**src/rtl/mem_access_stage.sv**
```systemverilog
// MEM pipeline stage: runs byte/half/word loads and stores over a req/ack
// data-memory port, stalls upstream while a transfer is outstanding.
module mem_access_stage #(
  parameter int unsigned AWIDTH = 32
) (
  input  logic              ms_i_clk,
  input  logic              ms_i_rst_n,
  input  logic              ms_i_ce,
  input  logic [5:0]        ms_i_opcode,
  input  logic [31:0]       ms_i_alu_value,
  input  logic [31:0]       ms_i_data_rt,
  input  logic [4:0]        ms_i_rd,
  input  logic              ms_i_regwrite,
  output logic              ms_o_stall,
  output logic              ms_o_d_req,
  output logic              ms_o_d_we,
  output logic [3:0]        ms_o_d_be,
  output logic [AWIDTH-1:0] ms_o_d_addr,
  output logic [31:0]       ms_o_d_wdata,
  input  logic              ms_i_d_ack,
  input  logic [31:0]       ms_i_d_rdata,
  output logic              ms_o_ce,
  output logic [31:0]       ms_o_data,
  output logic [4:0]        ms_o_rd,
  output logic              ms_o_regwrite,
  output logic              ms_o_misalign
);

  localparam int unsigned DWIDTH       = 32;
  localparam int unsigned OPCODE_WIDTH = 6;

  localparam logic [OPCODE_WIDTH-1:0] OP_LB  = 6'h20;
  localparam logic [OPCODE_WIDTH-1:0] OP_LH  = 6'h21;
  localparam logic [OPCODE_WIDTH-1:0] OP_LW  = 6'h23;
  localparam logic [OPCODE_WIDTH-1:0] OP_LBU = 6'h24;
  localparam logic [OPCODE_WIDTH-1:0] OP_LHU = 6'h25;
  localparam logic [OPCODE_WIDTH-1:0] OP_SB  = 6'h28;
  localparam logic [OPCODE_WIDTH-1:0] OP_SH  = 6'h29;
  localparam logic [OPCODE_WIDTH-1:0] OP_SW  = 6'h2B;

  typedef enum logic {S_IDLE, S_BUS} state_t;

  state_t r_state, w_state_d;

  logic                    r_req, w_req_d;
  logic                    r_we, w_we_d;
  logic [3:0]              r_be, w_be_d;
  logic [AWIDTH-1:0]       r_addr, w_addr_d;
  logic [DWIDTH-1:0]       r_wdata, w_wdata_d;
  logic                    r_ce, w_ce_d;
  logic [DWIDTH-1:0]       r_data, w_data_d;
  logic [4:0]              r_rd, w_rd_d;
  logic                    r_regwrite, w_regwrite_d;
  logic                    r_misalign, w_misalign_d;
  logic [OPCODE_WIDTH-1:0] r_op, w_op_d;
  logic [1:0]              r_off, w_off_d;
  logic [4:0]              r_cap_rd, w_cap_rd_d;
  logic                    r_cap_rw, w_cap_rw_d;

  // Decode of the incoming instruction
  logic              w_is_load, w_is_store, w_is_mem, w_is_half, w_is_word;
  logic              w_misalign, w_go_bus;
  logic [3:0]        w_be;
  logic [DWIDTH-1:0] w_wdata;

  always_comb begin
    w_is_load  = (ms_i_opcode == OP_LB) || (ms_i_opcode == OP_LH) ||
                 (ms_i_opcode == OP_LW) || (ms_i_opcode == OP_LBU) ||
                 (ms_i_opcode == OP_LHU);
    w_is_store = (ms_i_opcode == OP_SB) || (ms_i_opcode == OP_SH) ||
                 (ms_i_opcode == OP_SW);
    w_is_mem   = w_is_load || w_is_store;
    w_is_half  = (ms_i_opcode == OP_LH) || (ms_i_opcode == OP_LHU) ||
                 (ms_i_opcode == OP_SH);
    w_is_word  = (ms_i_opcode == OP_LW) || (ms_i_opcode == OP_SW);
    w_misalign = (w_is_half && ms_i_alu_value[0]) ||
                 (w_is_word && (ms_i_alu_value[1:0] != 2'b00));
    w_go_bus   = ms_i_ce && w_is_mem && !w_misalign;
    if (w_is_word) begin
      w_be    = 4'b1111;
      w_wdata = ms_i_data_rt;
    end else if (w_is_half) begin
      w_be    = ms_i_alu_value[1] ? 4'b1100 : 4'b0011;
      w_wdata = {2{ms_i_data_rt[15:0]}};
    end else begin
      w_be    = 4'(4'b0001 << ms_i_alu_value[1:0]);
      w_wdata = {4{ms_i_data_rt[7:0]}};
    end
  end

  // Lane extraction and extension of the returned load word
  logic [7:0]        w_lane_b;
  logic [15:0]       w_lane_h;
  logic [DWIDTH-1:0] w_load;

  always_comb begin
    w_lane_b = ms_i_d_rdata[{r_off, 3'b000} +: 8];
    w_lane_h = r_off[1] ? ms_i_d_rdata[31:16] : ms_i_d_rdata[15:0];
    case (r_op)
      OP_LB:   w_load = {{24{w_lane_b[7]}}, w_lane_b};
      OP_LBU:  w_load = {24'h0, w_lane_b};
      OP_LH:   w_load = {{16{w_lane_h[15]}}, w_lane_h};
      OP_LHU:  w_load = {16'h0, w_lane_h};
      default: w_load = ms_i_d_rdata;
    endcase
  end

  always_ff @(posedge ms_i_clk or negedge ms_i_rst_n) begin
    if (!ms_i_rst_n) begin
      r_state    <= S_IDLE;
      r_req      <= 1'b0;
      r_we       <= 1'b0;
      r_be       <= 4'h0;
      r_addr     <= '0;
      r_wdata    <= '0;
      r_ce       <= 1'b0;
      r_data     <= '0;
      r_rd       <= 5'h0;
      r_regwrite <= 1'b0;
      r_misalign <= 1'b0;
      r_op       <= '0;
      r_off      <= 2'b00;
      r_cap_rd   <= 5'h0;
      r_cap_rw   <= 1'b0;
    end else begin
      r_state    <= w_state_d;
      r_req      <= w_req_d;
      r_we       <= w_we_d;
      r_be       <= w_be_d;
      r_addr     <= w_addr_d;
      r_wdata    <= w_wdata_d;
      r_ce       <= w_ce_d;
      r_data     <= w_data_d;
      r_rd       <= w_rd_d;
      r_regwrite <= w_regwrite_d;
      r_misalign <= w_misalign_d;
      r_op       <= w_op_d;
      r_off      <= w_off_d;
      r_cap_rd   <= w_cap_rd_d;
      r_cap_rw   <= w_cap_rw_d;
    end
  end

  // Next-state and next-output logic; everything holds unless changed below
  always_comb begin
    w_state_d    = r_state;
    w_req_d      = r_req;
    w_we_d       = r_we;
    w_be_d       = r_be;
    w_addr_d     = r_addr;
    w_wdata_d    = r_wdata;
    w_ce_d       = 1'b0;
    w_data_d     = r_data;
    w_rd_d       = r_rd;
    w_regwrite_d = r_regwrite;
    w_misalign_d = r_misalign;
    w_op_d       = r_op;
    w_off_d      = r_off;
    w_cap_rd_d   = r_cap_rd;
    w_cap_rw_d   = r_cap_rw;
    ms_o_stall   = 1'b0;

    case (r_state)
      S_IDLE: begin
        ms_o_stall = w_go_bus;
        if (ms_i_ce) begin
          if (!w_is_mem) begin
            w_ce_d       = 1'b1;
            w_data_d     = ms_i_alu_value;
            w_rd_d       = ms_i_rd;
            w_regwrite_d = ms_i_regwrite;
            w_misalign_d = 1'b0;
          end else if (w_misalign) begin
            w_ce_d       = 1'b1;
            w_data_d     = ms_i_alu_value;
            w_rd_d       = ms_i_rd;
            w_regwrite_d = 1'b0;
            w_misalign_d = 1'b1;
          end else begin
            w_op_d     = ms_i_opcode;
            w_off_d    = ms_i_alu_value[1:0];
            w_cap_rd_d = ms_i_rd;
            w_cap_rw_d = ms_i_regwrite;
            w_req_d    = 1'b1;
            w_addr_d   = {ms_i_alu_value[AWIDTH-1:2], 2'b00};
            w_we_d     = w_is_store;
            w_be_d     = w_be;
            w_wdata_d  = w_wdata;
            w_state_d  = S_BUS;
          end
        end
      end
      S_BUS: begin
        ms_o_stall = !ms_i_d_ack;
        if (ms_i_d_ack) begin
          w_req_d      = 1'b0;
          w_state_d    = S_IDLE;
          w_ce_d       = 1'b1;
          w_rd_d       = r_cap_rd;
          w_misalign_d = 1'b0;
          if (r_we) begin
            w_regwrite_d = 1'b0;
            w_data_d     = '0;
          end else begin
            w_regwrite_d = r_cap_rw;
            w_data_d     = w_load;
          end
        end
      end
      default: w_state_d = S_IDLE;
    endcase
  end

  assign ms_o_d_req    = r_req;
  assign ms_o_d_we     = r_we;
  assign ms_o_d_be     = r_be;
  assign ms_o_d_addr   = r_addr;
  assign ms_o_d_wdata  = r_wdata;
  assign ms_o_ce       = r_ce;
  assign ms_o_data     = r_data;
  assign ms_o_rd       = r_rd;
  assign ms_o_regwrite = r_regwrite;
  assign ms_o_misalign = r_misalign;

endmodule
```
**config.mk**
```make
export PLATFORM = asap7
export DESIGN_NAME = mem_access_stage
export DESIGN_NICKNAME = d
export VERILOG_FILES = /design/src/rtl/mem_access_stage.sv
export SDC_FILE = /design/constraint.sdc
export NUM_CORES = 1
export LEC_CHECK = 0
export BUFFER_PORTS_ARGS = -buffer_cell BUFx2_ASAP7_75t_R
export CORE_UTILIZATION = 49
export CORNER = WC
export DETAILED_ROUTE_END_ITERATION = 6
export GPL_ROUTABILITY_DRIVEN = 0
export PLACE_DENSITY_LB_ADDON = 0.12
export SLEW_MARGIN = 30
export SYNTH_ARGS = -nofsm -noshare
export SYNTH_HDL_FRONTEND = slang
export SYNTH_SLANG_ARGS = --single-unit
```
**constraint.sdc**
```tcl
# times in ps, capacitances in fF
create_clock -name ms_i_clk -period 415 [get_ports ms_i_clk]
set_clock_uncertainty 20 [all_clocks]
set_input_delay 0 -clock ms_i_clk [delete_from_list [all_inputs] [get_ports ms_i_clk]]
set_output_delay 0 -clock ms_i_clk [all_outputs]
set_load 1 [all_outputs]
```
## Word-level counts from Yosys, hierarchy flattened

Index checks and enable logic that the tools add are counted.

- Bits in writable memories: 0
- Memories: 0
- Bits in latches: 0
- Register bits after elaboration: 123
- ROM bits: 0

- Divide/modulo/power cells: 0
- Add/subtract/negate cells: 0
- Mux-type cells: 44
- Equality and inequality tests: 17
- Reductions and logical operators: 21
- $mul: 0
- Magnitude comparators: 0
- Bitwise gates (word level): 2
- Shifts and indexed selects: 2

Operators by type and width:

| kind | number |
|---|---|
| $mux 32 | 7 |
| $pmux 32 s4 | 1 |
| $eq 6x6->1 const B | 12 |
| $pmux 32 s2 | 1 |
| $shiftx 32x6->8 | 1 |
| $mux 1 | 20 |
| $mux 5 | 4 |
| $mux 16 | 1 |
| $mux 4 | 3 |
| $pmux 1 s2 | 6 |
| $logic_or 1x1->1 | 11 |
| $pmux 5 s2 | 1 |
| $ne 2x2->1 const B | 4 |
| $reduce_and 4->1 | 2 |
| $logic_and 1x1->1 | 4 |
| $shl 1x2->4 const A | 1 |
| $ne 3x3->1 const B | 1 |
| $reduce_and 3->1 | 1 |
| $logic_not 1->1 | 2 |
| $not 1->1 | 2 |
| $reduce_bool 2->1 | 1 |

## Longest topological paths before layout

Gate-level depths: netlist of the first run.

- Depth after elaboration: 9
- Depth in mapped cells: 8
- Depth with buffers taken out: 6

## Worst setup path before layout of the first run

No wires, ideal clock.

- Path kind: register to register
- Start: reg r_off[1]
- End: reg r_data[22] (netlist: ms_o_data[22])
- Arrival: 419.7 ps
- Cell stages (with the launch flop): 8
- Buffers on the path: 1
- Required time: 360.9 ps
- Setup slack: -58.8 ps
- Setup time: 34.1 ps
- Path through: DFFASRHQNx1 -> INVx1 -> AO21x1 -> OR3x1 -> AND4x1 -> BUFx2 -> OR3x1 -> OA21x2

- Longest elaborated chain between the ends: 5
- Elaborated cells on any way between the ends: 6
- Classes of those cells: shift (1); mux (5)

Ends and longest elaborated chain:

| what | line | text |
|---|---|---|
| start, declared | 56 | `logic [1:0] r_off, w_off_d;` |
| start signal, assigned | 138 | `r_off <= w_off_d;` |
| $shiftx 32x6->8 or $mux 16 (tied branches) | 97, 98 |  |
| $pmux 32 s4 * | 99 | `case (r_op)` |
| $mux 32 * | 201 | `if (r_we) begin` |
| $mux 32 * | 195 | `if (ms_i_d_ack) begin` |
| $pmux 32 s2 * | 163 | `case (r_state)` |
| end signal, assigned | 133 | `r_data <= w_data_d;` |
| end, declared | 51 | `logic [DWIDTH-1:0] r_data, w_data_d;` |

Mark *: on every way between the ends. The rest lies on a longest branch, timed or not. The select of a mux whose other input is x is not followed.
A chain may end at the register's enable or synchronous reset.

## Worst setup path in the final report of the first run

- Start: reg r_state
- End: out ms_o_stall

- Longest elaborated chain between the ends: 2

Ends and longest elaborated chain:

| what | line | text |
|---|---|---|
| start, declared | 43 | `state_t r_state, w_state_d;` |
| start signal, assigned | 126 | `r_state <= w_state_d;` |
| $not 1->1 (no line) | - |  |
| $pmux 1 s2 * | 163 |  |
| end, declared | 14 | `output logic ms_o_stall,` |

Mark *: on every way between the ends. The rest lies on a longest branch, timed or not.

==> impl_results.md, run 1 <==
* Status: finished with violations
* Setup ws final at -25.34 ps
* Commonest non-fill, non-tap cell in the layout: BUFx2
* Initial Util at 49.96%
* Setup crit end kind: primary output
* Final wirelength at 3273 µm
* Yosys Warn Count at 1
* GRT Total Usage at 13.56%
* Grt total ovfl at 0
* Max Freq at 2271 MHz
* Layout Cells excl Fill at 1,588
* Fin. Hold Viols at 0
* Clk sinks at 123
* Startpoint class of the critical path: flop
* Depth of the most critical reg-to-reg path at 8
* CTS tree: done
* Top Ports at 223
* DRC at 0
* Post-route antenna net violation count at 0
* Hold Slack at 6.495 ps
* Via density at 6.514
* Ant. Diodes at 0
* Part of the Yosys area used for sequential elements at 46.81%
* Post-Synthesis Cells at 726
* Slew Limit Fails at 0
* Pin count of the biggest net entering global routing at 63
* Share of cells above drive strength 1 at 61.73%
* Ys async rst share at 100.0%
* Area growth from synthesis to layout at 59.47%
* Worst Setup SP: r_state
* Nets at 1,583
* Peak VDD IR at 2.901 mV
* DP HPWL at 2028 µm
* WL M4 at 466 µm
* Final worst path period share at 106.1%
* Failing checks: setup timing
* Top FF cell, synth: DFFASRHQNx1
* Min Tclk post-route at 440.3 ps
* Pre-Repair DR Iteration Count at 4
* Routed wire length per instance at 2.061 µm
* Distinct cells, synth at 31
* Mapped Area at 99.61 µm²
* Inst Count DP at 1,191
* Final setup TNS at -354.0 ps
* CORE AREA at 199.4 µm²
* TritonCTS buffer count at 17
* First DRT Iteration DRCs at 214
* HP Class: primary input to flop
* DRT M2 WL at 947 µm
* CTS max path bufs at 2
* Pre-CTS setup slack at -6.329 ps
* M3 WL post-DR at 1683 µm
* FF+latch count, synth at 123
* Vias in the first global route at 9,165
* CP Class: flop to primary output
* Hold Path Origin: ms_i_data_rt[26]
* PortBufs at 220
* H-tree Lvls at 4
* Vias after detailed routing at 10,345
* Die Width at 16.26 µm
* Critical Path AT at 420 ps
* Worst EP required at 395 ps
* Relative slew slack at 57.67%
* Slew at the pin closest to its max-slew limit at 135.5 ps
* CP max FO at 2
* Hold path depth at 6
* Total power at 1.054 mW
* First-pass GRT wire length at 4536 µm
* Clock slew seen by the registers of the worst setup and hold paths at 22 ps
* Pleak at 1822 nW
* Final Setup Violations at 36
* Avg Synthesized Cell Area at 0.1372 µm²
* Max-cap viol count at 0
* Clk root buf: BUFx4
* RSZ-0062 raised after global routing: yes
* Pwr Density at 6634 nW/µm²
* Die H at 16.26 µm
* Worst r2r src: r_state
* Filler cell count at 936
* Rows at 52
* Die area at 264.3 µm²
* Clk Latency, worst-skew pair at 121 ps
* Most frequent cells in the layout: BUFx2, INVx1, DFFASRHQNx1, TIEHIx1, AO21x1
## cells by family after synthesis
family	synth area share, %
AOI/OAI and AO/OA	24.22
buffers and inverters	9.631
DFF	46.81
other	0.08782
and+or+nand+nor	19.25
## cell usage after synthesis, types with 9 or more instances
cell	count	share of area [%]
AND2x4	23	3.4
AO21x1	78	6.9
NAND2x1	17	1.5
INVx1	125	5.5
DFFASRHQNx1	123	47
AO221x1	9	1.3
AO21x2	26	2.7
OR2x2	36	3.2
BUFx2	33	2.4
NOR2x1	12	1.1
OA211x2	17	2.0
OA21x2	58	5.9
AO32x1	25	2.9
OR3x1	36	3.2
AND2x2	64	5.6
## through the flow
stage	area, µm²	util [%]
after floorplan	105.1	-
after global placement	125.9	63.16
after detailed placement	125.9	63.16
after CTS	150.3	75.38
after global routing	158.8	79.67
final	158.8	79.67
## flip-flops by register name, summed over array words and instances, names as in the netlist, 2 cells and up
name / flops
ms_o_data: 32
ms_o_d_wdata: 32
r_cap_rd: 5
r_off: 2
r_op: 6
ms_o_d_addr: 30
ms_o_rd: 5
ms_o_d_be: 4
## critical path, cell delays in order (launching register included)
cell and delay [ps]:
DFFASRHQNx1 88, BUFx3 36, NAND2x2 14, OR3x1 53, BUFx6f 35, BUFx12f 24, OAI21x1 12, BUFx3 36
## routing by layer
layer	share of wire, %	up-vias	GRT usage, %
M2	29	5398	28.45
M6	0	0	0
M7	0	-	0
M4	14	208	5.030
M3	51	962	28.44
M5	5.3	0	4.372
M1	-	3777	-
## final cells by class
class                      count  area [µm²]  share of cell area, %
sequential                   123       46.63                  29.35
timing repair buffer         648       49.50                  31.16
inverter                     125       5.497                  3.460
multi-input combinational    431       43.43                  27.34
clock inverter                 7      0.6124                 0.3855
tie                          125       5.468                  3.442
tap                          104       3.033                  1.909
clock buffer                  25       4.680                  2.946
## path summary, 6_finish.rpt
check | slack [ps] | to
worst max-delay path | -25 | ms_o_stall
worst max register to register | -21 | ms_o_data[9]
min in group asynchronous | 22 | ms_o_d_wdata[21]
max in group asynchronous | 272 | r_op[3]
worst min-delay path | 6 | ms_o_d_wdata[26]
worst min register to register | 68 | ms_o_d_be[0]
## report_power, final
part           switching [mW]  internal [mW]  total [mW]
combinational           0.176          0.219       0.396
sequential             0.0267          0.327       0.354
clock                   0.116          0.187       0.303
## repair_timing
| item | CTS | global route |
|---|---|---|
| gates cloned | 1 | 3 |
| pin swaps | 5 | 3 |
| hold buffers | 248 | 106 |
| endpoints found under the hold margin | 232 | 73 |
| setup endpoints to repair | 31 | 64 |
| setup buffers | 7 | 0 |
(Power assumes the default switching activity.)
==> inputs of run 2 (changes only) <==
- MAX_ROUTING_LAYER: default -> M5
==> impl_results.md, run 2 (same netlist as run 1, synthesis figures left out) <==
* Worst r2r src: r_off[1]
* DP Area at 125.8 µm²
* Startpoint class of the critical path: flop
* Clock slew seen by the registers of the worst setup and hold paths at 22 ps
* Pleak at 1803 nW
* Clk sinks at 123
* Failing checks: setup timing
* TritonCTS buffer count at 17
* R2R Setup Slk at -15 ps
* M4 GRT Util at 3.467%
* RSZ-0062 raised after global routing: yes
* Die area at 264.3 µm²
* Die Width at 16.26 µm
* Grt total ovfl at 0
* First-pass GRT wire length at 4558 µm
* Area growth from synthesis to layout at 59.06%
* H-tree Lvls at 4
* Pre-Repair DR Iteration Count at 4
* CP Class: flop to flop
* Critical Path AT at 522 ps
* Max Freq at 2324 MHz
* Hold Path Origin: ms_i_opcode[5]
* Routed wire length per instance at 2.035 µm
* Vias after detailed routing at 10,397
* Slew at the pin closest to its max-slew limit at 142.3 ps
* CORE AREA at 199.4 µm²
* Status: finished with violations
* Top Ports at 223
* Clk root buf: BUFx4
* Die H at 16.26 µm
* Final Setup Violations at 41
* Final wirelength at 3229 µm
* Share of cells above drive strength 1 at 61.70%
* Nets at 1,582
* Ant. Diodes at 0
* Initial Util at 49.96%
* Rows at 52
* DRC at 0
* Hold path depth at 6
* PortBufs at 220
* Worst r2r dst: ms_o_data[10]
* GR Util M3 at 27.68%
* GRT Total Usage at 17.62%
* Relative slew slack at 55.52%
* Peak VDD IR at 2.778 mV
* First DRT Iteration DRCs at 293
* Finished Cell Area at 158.4 µm²
* Via density at 6.551
* Worst EP required at 507 ps
* DP HPWL at 1993 µm
* Min Tclk post-route at 430.3 ps
* Pwr Density at 6534 nW/µm²
* Commonest non-fill, non-tap cell in the layout: BUFx2
* Final worst path period share at 103.7%
* Hold Slack at 2.963 ps
* Setup ws final at -15.28 ps
* Max-cap viol count at 0
* M2 Track Usage GR at 30.31%
* Hold endpoint: ms_o_d_be[0]
* Pin count of the biggest net entering global routing at 55
* Most frequent cells in the layout: BUFx2, INVx1, DFFASRHQNx1, TIEHIx1, AO21x1
* CTS max path bufs at 2
* Post-layout util at 79.46%
* Pre-CTS setup slack at -9.867 ps
* Vias in the first global route at 9,133
* Total power at 1.035 mW
* Slew Limit Fails at 0
* HP Class: primary input to flop
* CP max FO at 7
* Clk Latency, worst-skew pair at 122 ps
* Fin. Hold Viols at 0
* Setup crit end kind: flop
* CTS tree: done
* Depth of the most critical reg-to-reg path at 6
* Post-route antenna net violation count at 0
* GRT Max-Usage Layer: M2
-- run 2: cell types whose count changed in the layout (fill, tap and decap cells not counted), sizes merged --
cell	before	now
BUF	673	666
INV	132	137
AND4	4	5
-- run 2: cell type report --
class / instances / area [µm²]
tie: 125 / 5.468
clock inverter: 12 / 1.079
multi-input combinational: 432 / 43.67
timing repair buffer: 646 / 49.22
inverter: 125 / 5.497
sequential: 123 / 46.63
fill: 896 / 40.96
tap: 104 / 3.033
clock buffer: 20 / 3.849
-- run 2: metrics by stage --
step	setup TNS, ps	cells
final	-368.8	1587
after global routing	-742.6	1587
after CTS	-66.51	1475
after detailed placement	-38.81	1189
after global placement	-4.293	1189
after floorplan	-231.2	849
-- run 2: worst max path at each step --
stage / from / to / cells after the start
finish: r_off[1] / ms_o_data[10] / 6
global route: r_state / ms_o_data[26] / 8
CTS: r_state / ms_o_stall / 6
detailed placement: r_state / ms_o_misalign / 5
global placement: r_state / ms_o_misalign / 5
floorplan: r_off[1] / ms_o_data[22] / 7
-- run 2: critical path, stage by stage (launching register included) --
cell	delay [ps]
DFFASRHQNx1	113
AND2x2	47
AO21x1	42
AO22x1	42
OA21x2	50
AO222x2	67
OA21x2	38
-- run 2: timing repair --
item,4_1_cts,5_1_grt
hold buffers,247,108
setup endpoints to repair,33,69
cloned,3,3
pin swaps,12,4
setup buffers,5,1
hold endpoints to repair,244,68
-- run 2: metal layers --
metal  wire length, µm  vias up
M1                   -     3778
M2                 968     5414
M3                1639     1018
M4                 453      187
M5                 168        0
M6                   0        0
M7                   0        -
-- run 2: power breakdown --
group	leakage (nW)	internal (mW)	switching (mW)	total (mW)
combinational	1410	0.219	0.176	0.396
clock	96.7	0.162	0.123	0.285
sequential	297	0.327	0.0263	0.354
total	1800	0.708	0.325	1.04
==> inputs of run 3 (changes only) <==
--- a/config.mk
+++ b/config.mk
@@ -7,5 +7,5 @@
 export LEC_CHECK = 0
 export BUFFER_PORTS_ARGS = -buffer_cell BUFx2_ASAP7_75t_R
-export CORE_UTILIZATION = 49
+export CORE_UTILIZATION = 50
 export CORNER = WC
 export DETAILED_ROUTE_END_ITERATION = 6
==> constraint.sdc (replaced) <==
# times in ps, capacitances in fF
create_clock -name ms_i_clk -period 510 [get_ports ms_i_clk]
set_clock_uncertainty 20 [all_clocks]
set_input_delay 51 -clock ms_i_clk [delete_from_list [all_inputs] [get_ports ms_i_clk]]
set_output_delay 51 -clock ms_i_clk [all_outputs]
set_load 1 [all_outputs]
==> impl_results.md, run 3 (same netlist as run 1, synthesis figures left out) <==
* Via density at 6.625
* Max Freq at 2026 MHz
* First DRT Iteration DRCs at 202
* Final setup TNS at 0 ps
* Die Width at 16.11 µm
* Setup crit end kind: primary output
* PortBufs at 220
* First-pass GRT wire length at 4219 µm
* Startpoint class of the critical path: flop
* Share of cells above drive strength 1 at 53.04%
* Nets at 1,318
* Die H at 16.11 µm
* Pin count of the biggest net entering global routing at 66
* Status: finished clean
* Fin. Hold Viols at 0
* DP HPWL at 1972 µm
* Final Setup Violations at 0
* Vias after detailed routing at 8,745
* Hold path depth at 4
* Most frequent cells in the layout: BUFx2, INVx1, DFFASRHQNx1, TIEHIx1, AO21x1
* RSZ-0062 raised after global routing: no
* Max-cap viol count at 0
* HP Class: primary input to flop
* CORE AREA at 193.3 µm²
* Commonest non-fill, non-tap cell in the layout: BUFx2
* Ant. Diodes at 0
* Min Tclk post-route at 493.7 ps
* Clk sinks at 123
* Pwr Density at 5881 nW/µm²
* Peak VDD IR at 2.225 mV
* H-tree Lvls at 4
* CTS max path bufs at 2
* Hold Slack at 4.475 ps
* Top Ports at 223
* Pleak at 1464 nW
* CTS tree: done
* Finished Cell Area at 137.4 µm²
* Clk Latency, worst-skew pair at 123 ps
* Area growth from synthesis to layout at 37.95%
* Final worst path period share at 96.80%
* Die area at 259.7 µm²
* Critical Path AT at 423 ps
* Rows at 51
* CP max FO at 13
* Depth of the most critical reg-to-reg path at 7
* Routed wire length per instance at 2.052 µm
* Clk root buf: BUFx4
* DP Area at 122.0 µm²
* TritonCTS buffer count at 17
* Vias in the first global route at 8,158
* CP Class: flop to primary output
* Grt total ovfl at 0
* Worst EP required at 439 ps
* Initial Util at 51.52%
* GRT Total Usage at 16.57%
* Slew at the pin closest to its max-slew limit at 180.2 ps
* Layout Cells excl Fill at 1,320
* Relative slew slack at 43.70%
* Final wirelength at 2709 µm
* DRC at 0
* Clock slew seen by the registers of the worst setup and hold paths at 21 ps
* Inst Count DP at 1,150
* Pre-Repair DR Iteration Count at 4
* Post-route antenna net violation count at 0
* Slew Limit Fails at 0
## run 3: changes by cell type in the layout (fill, tap and decap cells not counted), moves of 3 or more
cell	before	now
BUFx8	1	5
INVx4	4	1
BUFx6f	16	3
BUFx2	609	374
BUFx3	15	6
INVx5	5	1
## run 3: cell type report
type / instances / area (µm²)
clock inverter: 4 / 0.3353
sequential: 123 / 46.63
inverter: 125 / 5.482
multi-input combinational: 431 / 43.30
tap: 102 / 2.974
tie: 125 / 5.468
timing repair buffer: 383 / 28.46
clock buffer: 27 / 4.768
fill: 1070 / 55.91
## run 3: what timing repair did
| action | CTS | global route |
|---|---|---|
| hold buffers | 134 | 2 |
| pin swaps | 0 | 1 |
| setup endpoints to repair | 1 | 1 |
| setup buffers | 1 | 2 |
| endpoints found under the hold margin | 143 | 2 |
## run 3: routing by layer
metal  wire, µm  vias to the layer above  GRT usage (%)
M1            -                     3246              -
M2          915                     4621          29.21
M3         1265                      728          24.17
M4          374                      150          4.575
M5          153                        0          4.856
M6            0                        0              -
M7            0                        -              -
## run 3: report_power, final
group | switching, mW | internal, mW
logic | 0.128 | 0.151
clock network | 0.0889 | 0.150
registers | 0.0216 | 0.266
total | 0.239 | 0.568
## run 3: worst max-delay path: stages (launching register included)
cell and delay, ps:
DFFASRHQNx1 103, NAND2x1 44, OR3x1 45, BUFx4f 47
OAI21x1 26, BUFx2 34
## run 3: stage by stage
step           setup slack [ps]  power, mW  util (%)
5_1_grt                  0.6599     0.8355     71.08
3_5_place_dp              23.33     0.5550     63.13
2_1_floorplan             36.18     0.4627         -
3_3_place_gp              32.55     0.5527     63.13
6_report                  16.33     0.8082     71.08
4_1_cts                   4.136     0.8086     70.93
## run 3: path summary, 6_finish.rpt
kind | start | end | slack, ps
hold / removal | ms_i_opcode[1] | r_op[1] | 4
max in group asynchronous | ms_i_rst_n | ms_o_data[22] | 378
min in group asynchronous | ms_i_rst_n | ms_o_d_wdata[7] | 17
setup / recovery | r_state | ms_o_stall | 16
hold reg to reg | ms_o_d_be[0] | ms_o_d_be[0] | 67
setup reg to reg | r_state | ms_o_data[11] | 24
